### config.mk
export PLATFORM = ihp-sg13g2
export DESIGN_NAME = ram_fifo_sync
export DESIGN_NICKNAME = d
export VERILOG_FILES = /design/src/rtl/ram_fifo_sync.sv
export SDC_FILE = /design/constraint.sdc
export NUM_CORES = 1
export LEC_CHECK = 0
export ABC_AREA = 1
export BUFFER_PORTS_ARGS = -buffer_cell sg13g2_buf_2
export CAP_MARGIN = 20
export CORE_MARGIN = 18
export CORE_UTILIZATION = 53
export DETAILED_ROUTE_END_ITERATION = 8
export HOLD_SLACK_MARGIN = 0.03
export MAX_ROUTING_LAYER = Metal4
export PLACE_DENSITY = 0.75
export SLEW_MARGIN = 20
export SYNTH_ARGS = -nofsm -noshare
export SYNTH_HDL_FRONTEND = slang
export SYNTH_SLANG_ARGS = --single-unit
### constraint.sdc
create_clock -name clk -period 1 [get_ports clk]
set_input_delay 0.2 -clock clk [delete_from_list [all_inputs] [get_ports clk]]
set_output_delay 0.2 -clock clk [all_outputs]
set_load 0.02 [all_outputs]
### src/rtl/ram_fifo_sync.sv
// Synchronous RAM-backed FIFO: registered read data, occupancy count and level flags.
// Sticky overflow/underflow flags are built only when RAM_FIFO_ERR_EN is defined.
module ram_fifo_sync #(
  parameter int DATA_W   = 8,
  parameter int ADDR_W   = 3,
  parameter int AF_LEVEL = 6,
  parameter int AE_LEVEL = 1
) (
  input  logic              clk,
  input  logic              rst,
  input  logic              we,
  input  logic [DATA_W-1:0] d,
  input  logic              rd,
  output logic [DATA_W-1:0] q,
  output logic              q_valid,
  output logic              full,
  output logic              empty,
  output logic              almost_full,
  output logic              almost_empty,
  output logic [ADDR_W:0]   count,
  output logic              overflow,
  output logic              underflow
);

  localparam int DEPTH = 2 ** ADDR_W;
  localparam logic [ADDR_W:0] FULL_CNT = (ADDR_W + 1)'(DEPTH);
  localparam logic [ADDR_W:0] AF_CNT   = (ADDR_W + 1)'(AF_LEVEL);
  localparam logic [ADDR_W:0] AE_CNT   = (ADDR_W + 1)'(AE_LEVEL);

  logic [DATA_W-1:0] mem [DEPTH];
  logic [ADDR_W-1:0] wr_ptr;
  logic [ADDR_W-1:0] rd_ptr;
  logic              rd_ok;
  logic              wr_ok;

  // A full FIFO still takes a write when a read frees a slot in the same cycle.
  assign rd_ok = rd && !empty;
  assign wr_ok = we && (!full || rd_ok);

  assign full         = (count == FULL_CNT);
  assign empty        = (count == '0);
  assign almost_full  = (count >= AF_CNT);
  assign almost_empty = (count <= AE_CNT);

  // NOTE: storage has no reset; stale words are unreachable because the
  // pointers and count are cleared, and a reset-free array maps onto RAM.
  always_ff @(posedge clk) begin
    if (wr_ok) begin
      mem[wr_ptr] <= d;
    end
  end

  // NOTE: non-blocking assignments make a same-slot write and read (full FIFO)
  // return the old word, and keep every register sampling pre-edge values.
  always_ff @(posedge clk) begin
    if (rst) begin
      wr_ptr  <= '0;
      rd_ptr  <= '0;
      count   <= '0;
      q       <= '0;
      q_valid <= 1'b0;
    end else begin
      q_valid <= rd_ok;
      if (rd_ok) begin
        q      <= mem[rd_ptr];
        rd_ptr <= rd_ptr + ADDR_W'(1);
      end
      if (wr_ok) begin
        wr_ptr <= wr_ptr + ADDR_W'(1);
      end
      case ({wr_ok, rd_ok})
        2'b10:   count <= count + (ADDR_W + 1)'(1);
        2'b01:   count <= count - (ADDR_W + 1)'(1);
        default: count <= count;
      endcase
    end
  end

`ifdef RAM_FIFO_ERR_EN
  always_ff @(posedge clk) begin
    if (rst) begin
      overflow  <= 1'b0;
      underflow <= 1'b0;
    end else begin
      if (we && !wr_ok) overflow  <= 1'b1;
      if (rd && !rd_ok) underflow <= 1'b1;
    end
  end
`else
  assign overflow  = 1'b0;
  assign underflow = 1'b0;
`endif

endmodule

==> results of run 1 <==
==> cells in the final DEF, fill, tap and decap left out, types with 2 or more instances in the layout <==
cell and instances:
buf_1 38, nor2_1 14, nor3_1 5, buf_16 5, dfrbpq_1 77, nand2_1 39
buf_4 10, nand3_1 44, a21oi_2 19, nor2_2 26, dfrbpq_2 6, inv_4 5
tiehi 83, o21ai_1 50, buf_2 38, nor2b_2 3, tielo 2, a21oi_1 22
buf_8 48, nand3b_1 5, nand4_1 2, nand2b_1 27, dlygate4sd3_1 2, inv_1 32
nor2b_1 2, nor3_2 2, inv_2 2, nand2_2 49
==> kinds of logic after synthesis <==
group	count (synthesis)
simple gates	219
compound gates	91
flops	83
buf+inv	53
xor+xnor	2
other cells	2
==> through the flow <==
stage                     setup slack, ns  hold slack [ns]  util, %  cells
after floorplan                  -0.04348           0.2646        -    533
after global placement            -0.1336           0.2735    64.55    603
after detailed placement          -0.1410           0.2794    64.55    603
after CTS                         -0.1233          0.03442    73.17    652
after global routing              -0.2044           0.1433    76.56    660
final                             -0.1450           0.1540    76.56    660
==> layer usage <==
layer,vias to the layer above,part of all wire [%],global-route usage (%)
Metal5,-,0,-
Metal2,1653,54,22.94
Metal1,1870,-,-
Metal4,0,5.5,0.5098
Metal3,116,41,12.76
==> worst max path at each step <==
stage,from,end,slack (ns),depth (start not counted)
global placement,rd_ptr[0],q[1],-0.13,7
finish,count[1],full,-0.14,5
floorplan,count[0],mem[7][2],-0.04,9
detailed placement,rd,mem[0][0],-0.14,9
CTS,count[3],mem[7][5],-0.12,10
global route,count[0],empty,-0.20,6
==> power groups by stage <==
stage               registers (uW)  clock network [uW]  logic, uW
floorplan                     5370                   0        742
global placement              5380                   0       1140
detailed placement            5390                   0       1170
CTS                           5380                2180       1330
global route                  5430                2300       1700
finish                        5400                2140       1540
==> critical path, cell delays in order (launching register included) <==
cell,delay [ns]
dfrbpq_2,0.19
nor2_2,0.07
buf_2,0.10
buf_1,0.07
and2_1,0.08
buf_2,0.09
==> registers in the layout (all words and copies together) (netlist names) <==
name / flops
q_valid: 1
q: 8
rd_ptr: 3
count: 4
wr_ptr: 3
mem: 64
==> area by class of cell <==
class	count	area (sq um)	share of cell area [%]
multi-input cells	312	3032	29.94
repair buffers	124	1765	17.43
inverters	26	172.4	1.702
flip-flops and latches	83	4077	40.26
clock inverters	13	70.76	0.6988
tie cells	85	616.9	6.092
clock buffers	17	391.9	3.870
==> what timing repair did <==
action | in CTS | in global routing
endpoints found under the hold margin | 1 | 1
cloned | 0 | 0
pin swaps | 10 | 23
setup endpoints to repair | 81 | 86
setup buffers | 22 | 13
hold buffers | 1 | 1
gates resized for setup | 98 | 53
==> out/qor.csv, run 1 <==
metric,value,unit
status,"complete, but fails checks",
violations,"fanout limit, setup timing",
total_power,9081,uW
port_buffers,28,
syn-instance-count,450,
drive_gt1_share,32.27,%
fillers,515,
min_path_cells,4,
ios,31,
grt_overflow_total,0,
yosys.area.top_type,dfrbpq_1,
die_y,153.0,um
insertion_delay,0.34,ns
n_tap_cell,0,
cts_tree,built,
r2r_cells,10,
synth_cell_type_count,26,
ant_nets,0,
viasPerCell,5.514,
wl_metal2,8.095,mm
finalSetupViolCount,77,
required,0.80,ns
antenna_found_initial,0,
cts.sinks,83,
wl_metal4,831,um
rows,30,
worstSetupPathType,flip-flop to output port,
grt_pass1_wl,23.32,mm
maxCapViolations,0,
synth_xor_area_share,0.3999,%
die_area,23420,sq um
ys_ff_latch,83,
final_area,10130,sq um
yosys-top-cells-area,"dfrbpq_1, nand2_1, o21ai_1",
synth_mux_area_share,0,%
regToRegStartpoint,count[1],
rsz0062_at_grt,true,
crit_path_end_kind,output port,
p_leak,0.2837,uW
switchingPower,1908,uW
nets,661,
post-route-min-period,1.145,ns
drv_fanout,1,
grt_pass1_vias,3660,
place.gp.congestion,0.6029,
fin_skew,0.003197,ns
path_clk_slew,0.04,ns
worstPathArrival,0.94,ns
power-per-cell-area,896.8,nW/um^2
internal-power,7172,uW
fin_ws,-0.1450,ns
hold-path-endpoint,wr_ptr[0],
grt_util_all_layers,12.14,%
drc,0,
fin_tns_setup,-4.774,ns
cts_root_buf,buf_4,
drt_iter0_drc,261,
synth-compound-area-share,11.52,%
slew_violations,0,
first_pass_iters,4,
area_delta_synth_final,39.49,%
synth.avg_cell_area,16.13,sq um
numCtsBuffers,17,
num_vias,3639,
core_area,13230,sq um
path_max_fanout,3,
wl,15.09,mm
hold_viol,0,
initial_utilization,54.88,%
placed_area,8539,sq um
die_w,153.0,um
yosysMostFrequentCell,nand2_1,
hp-class,input pin to flip-flop,
synth_top_area_share,56.01,%
grt_start_max_net_pins,17,
fin_crit_sh,114.5,%
antenna_cells,0,
cp-start-kind,flip-flop,
synth_simple_gate_area_share,25.07,%
synth-seq-area-share,56.01,%
dr_wl_metal3,6.166,mm
rrSetupSlack,-0.12,ns
worstMarginPinSlew,0.2554,ns
vdd_drop_max,30.42,mV
ys_warn_count,1,
synth_common_cells,"nand2_1, dfrbpq_1, o21ai_1, nand3_1, a21oi_1",
avgRoutedWirePerCell,22.87,um
htreeDepth,4,
ys.flop_type,dfrbpq_1,
pwr-share-clk,23.6,%
fmax,873.4,MHz
power_frac_comb,17.0,%
slew_headroom,89.81,%
seq_power_share,59.4,%
clk_path_buf_depth,2,
worstHoldStart,we,
rr_endpoint,count[3],
dp_hpwl,10.26,mm
netlist_area,7259,sq um
switching_share,21.01,%
synth_comb_area_leader,simple AND/OR/NAND/NOR gates,
Power figures use the tool's default switching activity.
==> inputs of run 2 (changes only) <==
--- a/config.mk
+++ b/config.mk
@@ -11,7 +11,6 @@
 export CORE_MARGIN = 18
 export CORE_UTILIZATION = 53
 export DETAILED_ROUTE_END_ITERATION = 8
-export HOLD_SLACK_MARGIN = 0.03
 export MAX_ROUTING_LAYER = Metal4
 export PLACE_DENSITY = 0.75
 export SLEW_MARGIN = 20
==> constraint.sdc (replaced) <==
create_clock -name clk -period 1 [get_ports clk]
set_input_delay 0.2 -clock clk [delete_from_list [all_inputs] [get_ports clk]]
set_output_delay 0.2 -clock clk [all_outputs]
set_load 0.005 [all_outputs]
==> run 2 against run 1 <==
  * The run still ends with fanout limit, setup timing unresolved
  * Largest cell class unchanged
  * Sequential power is essentially flat
  * Maximum frequency shrank 4.7%
  * Utilization grew 0.48 points
  * Highest routed layer unchanged
==> out/qor.csv, run 2 (synthesis results as in run 1) <==
metric,value,unit,change
power-per-cell-area,887.2,nW/um^2,-1.1%
worstPathArrival,1.42,ns,+0.48 ns
insertion_delay,0.34,ns,about the same
critPathCapture,mem[3][7],,
grt_pass1_wl,23.02,mm,-1.3%
avgRoutedWirePerCell,24.79,um,+8.4%
numCtsBuffers,17,,unchanged
path_clk_slew,0.03,ns,about the same
grt_start_max_net_pins,17,,unchanged
port_buffers,28,,unchanged
die_w,153.0,um,unchanged
fin_crit_sh,120.1,%,+5.6 points
rsz0062_at_grt,true,,
largest_register,mem,,
hold_buffers,0,,-1
reg_top3,"mem x64, q x8, count x4",,
core_area,13230,sq um,unchanged
layout_common_cells,"tiehi, dfrbpq_1, buf_8, o21ai_1, nand2_1",,
antenna_cells,0,,unchanged
num_vias,3745,,+2.9%
antenna_found_initial,0,,unchanged
initial_utilization,54.88,%,unchanged
worstSetupPathType,flip-flop to flip-flop,,
violations,"fanout limit, setup timing",,
slew_headroom,89.74,%,about the same
first_pass_iters,5,,+1
die_area,23420,sq um,unchanged
n_tap_cell,0,,unchanged
crit_slowest_cell,dfrbpq_2,,
r2r_cells,11,,+1
post-route-min-period,1.201,ns,+0.05641 ns
crit_path_end_kind,flip-flop,,
die_y,153.0,um,unchanged
rr_endpoint,mem[3][7],,
slew_violations,0,,unchanged
regToRegStartpoint,count[3],,
largest_register_ffs,64,,unchanged
layout_commonest_cell,tiehi,,
critPathLaunch,count[3],,
drc,0,,unchanged
ios,31,,unchanged
area_delta_synth_final,40.37,%,
worstMarginPinSlew,0.2572,ns,+0.001715 ns
fin_ws,-0.2014,ns,-0.05641 ns
drt_iter0_drc,353,,+35%
rows,30,,unchanged
grt_pass1_vias,3549,,-3.0%
finalSetupViolCount,83,,+7.8%
fillers,529,,+2.7%
place.gp.congestion,0.6034,,about the same
cpMostUsedCell,nor2_2,,
status,"complete, but fails checks",,
fmax,832.4,MHz,-4.7%
worstHoldStart,d[2],,
p_leak,0.2763,uW,-2.6%
critPathMaxStageDelay,0.20,ns,about the same
worstPathCellList,"inv_4, nor2_2, nand3_1, nand2_2, nor2b_2, nand2_2, nor2_2, buf_2, buf_8, nor2_2, a21oi_2",,
fin_tns_setup,-10.88,ns,-6.104 ns
grt_util_all_layers,12.20,%,+0.065 points
nets,664,,+0.45%
wl,16.43,mm,+8.9%
viasPerCell,5.649,,+2.4%
hold_viol,0,,unchanged
drv_fanout,1,,unchanged
hp-class,input pin to flip-flop,,
multi_input_area,3035,sq um,+0.12%
cts.sinks,83,,unchanged
whs,0.04804,ns,-0.1059 ns
maxCapViolations,0,,unchanged
vdd_drop_max,30.98,mV,+1.8%
regArea,4077,sq um,unchanged
required,1.22,ns,+0.42 ns
grt_overflow_total,0,,unchanged
cts_root_buf,buf_4,,
fin_skew,0.001911,ns,-0.001286 ns
clk_path_buf_depth,2,,unchanged
cts_tree,built,,
htreeDepth,4,,unchanged
rrSetupSlack,-0.20,ns,-0.08 ns
path_max_fanout,6,,+3
cp-start-kind,flip-flop,,
drive_gt1_share,33.33,%,+1.1 points
ant_nets,0,,unchanged
dp_hpwl,10.57,mm,+3.1%
==> run 2: worst min-delay path by stage <==
stage | endpoint | slack (ns) | depth (start not counted)
floorplan | mem[0][5] | 0.26 | 2
global placement | mem[4][5] | 0.27 | 2
detailed placement | mem[5][4] | 0.28 | 2
CTS | q[1] | 0.02 | 2
global route | q[5] | 0.02 | 2
finish | mem[7][2] | 0.05 | 3
==> run 2: final cells by class <==
class,count,share of cell area [%]
clock buffer,17,3.846
clock inverter,13,0.6944
inverter,26,1.727
multi-input combinational,312,29.79
sequential,83,40.01
tie,85,6.054
timing repair buffer,127,17.88
==> run 2: metal layers <==
layer / GRT usage [%] / wire length [um]
Metal2: 23.75 / 8909
Metal3: 12.30 / 6238
Metal4: 0.5294 / 1287
Metal5: - / 0
==> run 2: worst max-delay path: cells and delay by family, from the launching register on <==
family | cells | cell delay [ns]
buffers and inverters | 3 | 0.26
AOI/OAI and AO/OA | 1 | 0.06
and+or+nand+nor | 7 | 0.57
DFF | 1 | 0.20
==> run 2: report_power, final <==
part / internal, uW / switching (uW) / total [uW]
Combinational: 734 / 753 / 1490
Sequential: 5170 / 243 / 5410
Clock: 1250 / 897 / 2140
Total: 7150 / 1890 / 9040
==> run 2: per-stage QoR <==
stage	utilization [%]	setup slack [ns]	power, uW	area (sq um)	std cells
after CTS	72.81	-0.1349	8769	9631	657
final	77.04	-0.2014	9040	10190	663
after global routing	77.04	-0.2889	9388	10190	663
after detailed placement	64.76	-0.2070	6515	8566	609
after global placement	64.76	-0.1272	6453	8566	609
after floorplan	-	-0.005416	6055	7873	533
==> run 2: repair_timing <==
item | in CTS | in global routing
setup buffers | 30 | 12
pin swaps | 10 | 35
resized for setup | 86 | 85
setup endpoints to repair | 81 | 85
==> inputs of run 3 (changes only) <==
--- a/config.mk
+++ b/config.mk
@@ -11,8 +11,10 @@
 export CORE_MARGIN = 18
 export CORE_UTILIZATION = 53
 export DETAILED_ROUTE_END_ITERATION = 8
+export GPL_ROUTABILITY_DRIVEN = 1
 export MAX_ROUTING_LAYER = Metal4
 export PLACE_DENSITY = 0.75
+export REMOVE_ABC_BUFFERS = 1
 export SLEW_MARGIN = 20
 export SYNTH_ARGS = -nofsm -noshare
 export SYNTH_HDL_FRONTEND = slang
==> run 3 against run 2 <==
  * The run still ends with fanout limit, setup timing unresolved
  * Flip-flop and latch count did not move
  * Setup slack improved by 0.018 ns
  * Non-clock buffer count fell by 7
  * Critical path depth did not move
  * Wire length fell by 6.7%
  * Maximum frequency rose by 1.6%
  * Critical path type unchanged
==> out/qor.csv, run 3 (synthesis results as in run 1) <==
metric,value,unit,change
status,"complete, but fails checks",,
violations,"fanout limit, setup timing",,
grt_start_max_net_pins,17,,unchanged
fillers,497,,-6.0%
r2r_cells,11,,unchanged
critPathCapture,mem[3][7],,
antenna_found_initial,0,,unchanged
hold_viol,0,,unchanged
path_max_fanout,6,,unchanged
first_pass_iters,4,,-1
die_y,153.0,um,unchanged
worstSetupPathType,flip-flop to flip-flop,,
reg_top3,"mem x64, q x8, count x4",,
crit_path_end_kind,flip-flop,,
rr_endpoint,mem[3][7],,
n_tap_cell,0,,unchanged
initial_utilization,54.88,%,unchanged
drc,0,,unchanged
placed_area,8482,sq um,-0.97%
worstMarginPinSlew,0.2328,ns,-0.02434 ns
place.gp.congestion,0.5928,,-1.8%
vdd_drop_max,11.38,mV,-63%
die_w,153.0,um,unchanged
path_clk_slew,0.04,ns,about the same
numCtsBuffers,17,,unchanged
antenna_cells,0,,unchanged
drive_gt1_share,33.08,%,-0.25 points
rows,30,,unchanged
critPathMaxStageDelay,0.20,ns,about the same
drv_fanout,1,,unchanged
cp-start-kind,flip-flop,,
maxCapViolations,0,,unchanged
insertion_delay,0.33,ns,about the same
grt_util_all_layers,11.80,%,-0.40 points
fin_ws,-0.1830,ns,+0.01840 ns
fin_tns_setup,-8.270,ns,+2.609 ns
rrSetupSlack,-0.18,ns,+0.02 ns
cpMostUsedCell,nor2_2,,
core_area,13230,sq um,unchanged
power-per-cell-area,882.7,nW/um^2,-0.51%
worstPathCellList,"inv_4, nor2_2, nand3_1, nand2_2, nor2b_2, nand2_2, nor2_2, buf_8, buf_16, nor2_2, a21oi_2",,
rsz0062_at_grt,true,,
fin_skew,0.005383,ns,+0.003472 ns
final_area,10240,sq um,+0.44%
required,1.21,ns,about the same
fin_crit_sh,118.3,%,-1.8 points
finalSetupViolCount,83,,unchanged
htreeDepth,4,,unchanged
layout_common_cells,"tiehi, dfrbpq_1, o21ai_1, buf_8",,
cts_root_buf,buf_4,,
grt_pass1_vias,3607,,+1.6%
largest_register_ffs,64,,unchanged
slew_headroom,90.72,%,+0.97 points
hold_buffers,0,,unchanged
critPathLaunch,count[3],,
num_vias,3639,,-2.8%
layout_commonest_cell,tiehi,,
regToRegStartpoint,count[3],,
grt_pass1_wl,22.86,mm,-0.69%
hp-class,input pin to flip-flop,,
ant_nets,0,,unchanged
crit_slowest_cell,dfrbpq_2,,
fmax,845.3,MHz,+1.6%
viasPerCell,5.547,,-1.8%
port_buffers,28,,unchanged
dp_hpwl,10.10,mm,-4.4%
largest_register,mem,,
worstPathArrival,1.39,ns,-0.03 ns
cpLargestDelayFamily,simple AND/OR/NAND/NOR gates,,
slew_violations,0,,unchanged
cts_tree,built,,
area_delta_synth_final,40.99,%,
ios,31,,unchanged
p_leak,0.2838,uW,+2.7%
wl,15.34,mm,-6.7%
drt_iter0_drc,210,,-41%
crit_buf_inv,3,,unchanged
clk_path_buf_depth,2,,unchanged
cp.depth,11,,unchanged
die_area,23420,sq um,unchanged
avgRoutedWirePerCell,23.38,um,-5.7%
cts.sinks,83,,unchanged
grt_overflow_total,0,,unchanged
post-route-min-period,1.183,ns,-0.01840 ns
nets,657,,-1.1%
-- run 3: worst register-to-register path, delay by kind of cell (launching register included) --
kind / cells / stage delay (ns)
AOI/OAI and AO/OA: 1 / 0.06
DFF: 1 / 0.20
and+or+nand+nor: 7 / 0.58
buffers and inverters: 3 / 0.23
-- run 3: routing by layer --
layer | routed length, um | global-route usage, % | part of all wire [%] | vias to the layer above
Metal1 | - | - | - | 1860
Metal2 | 8413 | 22.63 | 55 | 1634
Metal3 | 6008 | 12.45 | 39 | 145
Metal4 | 918 | 0.1176 | 6.0 | 0
Metal5 | 0 | - | 0 | -
-- run 3: through the flow --
step	util, %	setup slack, ns	hold slack, ns	instances	total power, uW
after floorplan	-	-0.2042	0.2527	506	5997
after global placement	64.13	-0.1859	0.2738	599	6427
after detailed placement	64.13	-0.1990	0.2769	599	6475
after CTS	73.42	-0.1415	0.03851	655	8860
after global routing	77.38	-0.2463	0.02428	656	9371
final	77.38	-0.1830	0.03557	656	9035
-- run 3: report_power, final --
| group | total [uW] | switching [uW] | internal (uW) |
|---|---|---|---|
| clock | 2140 | 899 | 1240 |
| combinational | 1500 | 733 | 767 |
| sequential | 5390 | 225 | 5170 |
| total | 9030 | 1860 | 7180 |
-- run 3: what timing repair did --
action	4_1_cts	5_1_grt
resized for setup	91	84
setup buffers	28	16
setup endpoints to repair	84	89
pin swaps	16	21
cloned	0	0
-- run 3: how the worst min path moves through the flow --
stage,start,end,cells past startpoint
finish,d[2],mem[7][2],3
global route,d[2],mem[7][2],3
CTS,d[2],mem[7][2],3
detailed placement,mem[4][1],mem[4][1],2
global placement,mem[4][1],mem[4][1],2
floorplan,rst,q[0],1
-- run 3: area by class of cell --
| class | count | area, sq um | area share [%] |
|---|---|---|---|
| clock buffer | 17 | 391.9 | 3.829 |
| multi-input combinational | 312 | 3028 | 29.59 |
| timing repair buffer | 120 | 1878 | 18.35 |
| tie | 85 | 616.9 | 6.027 |
| sequential | 83 | 4075 | 39.82 |
| clock inverter | 13 | 70.76 | 0.6914 |
| inverter | 26 | 174.2 | 1.702 |
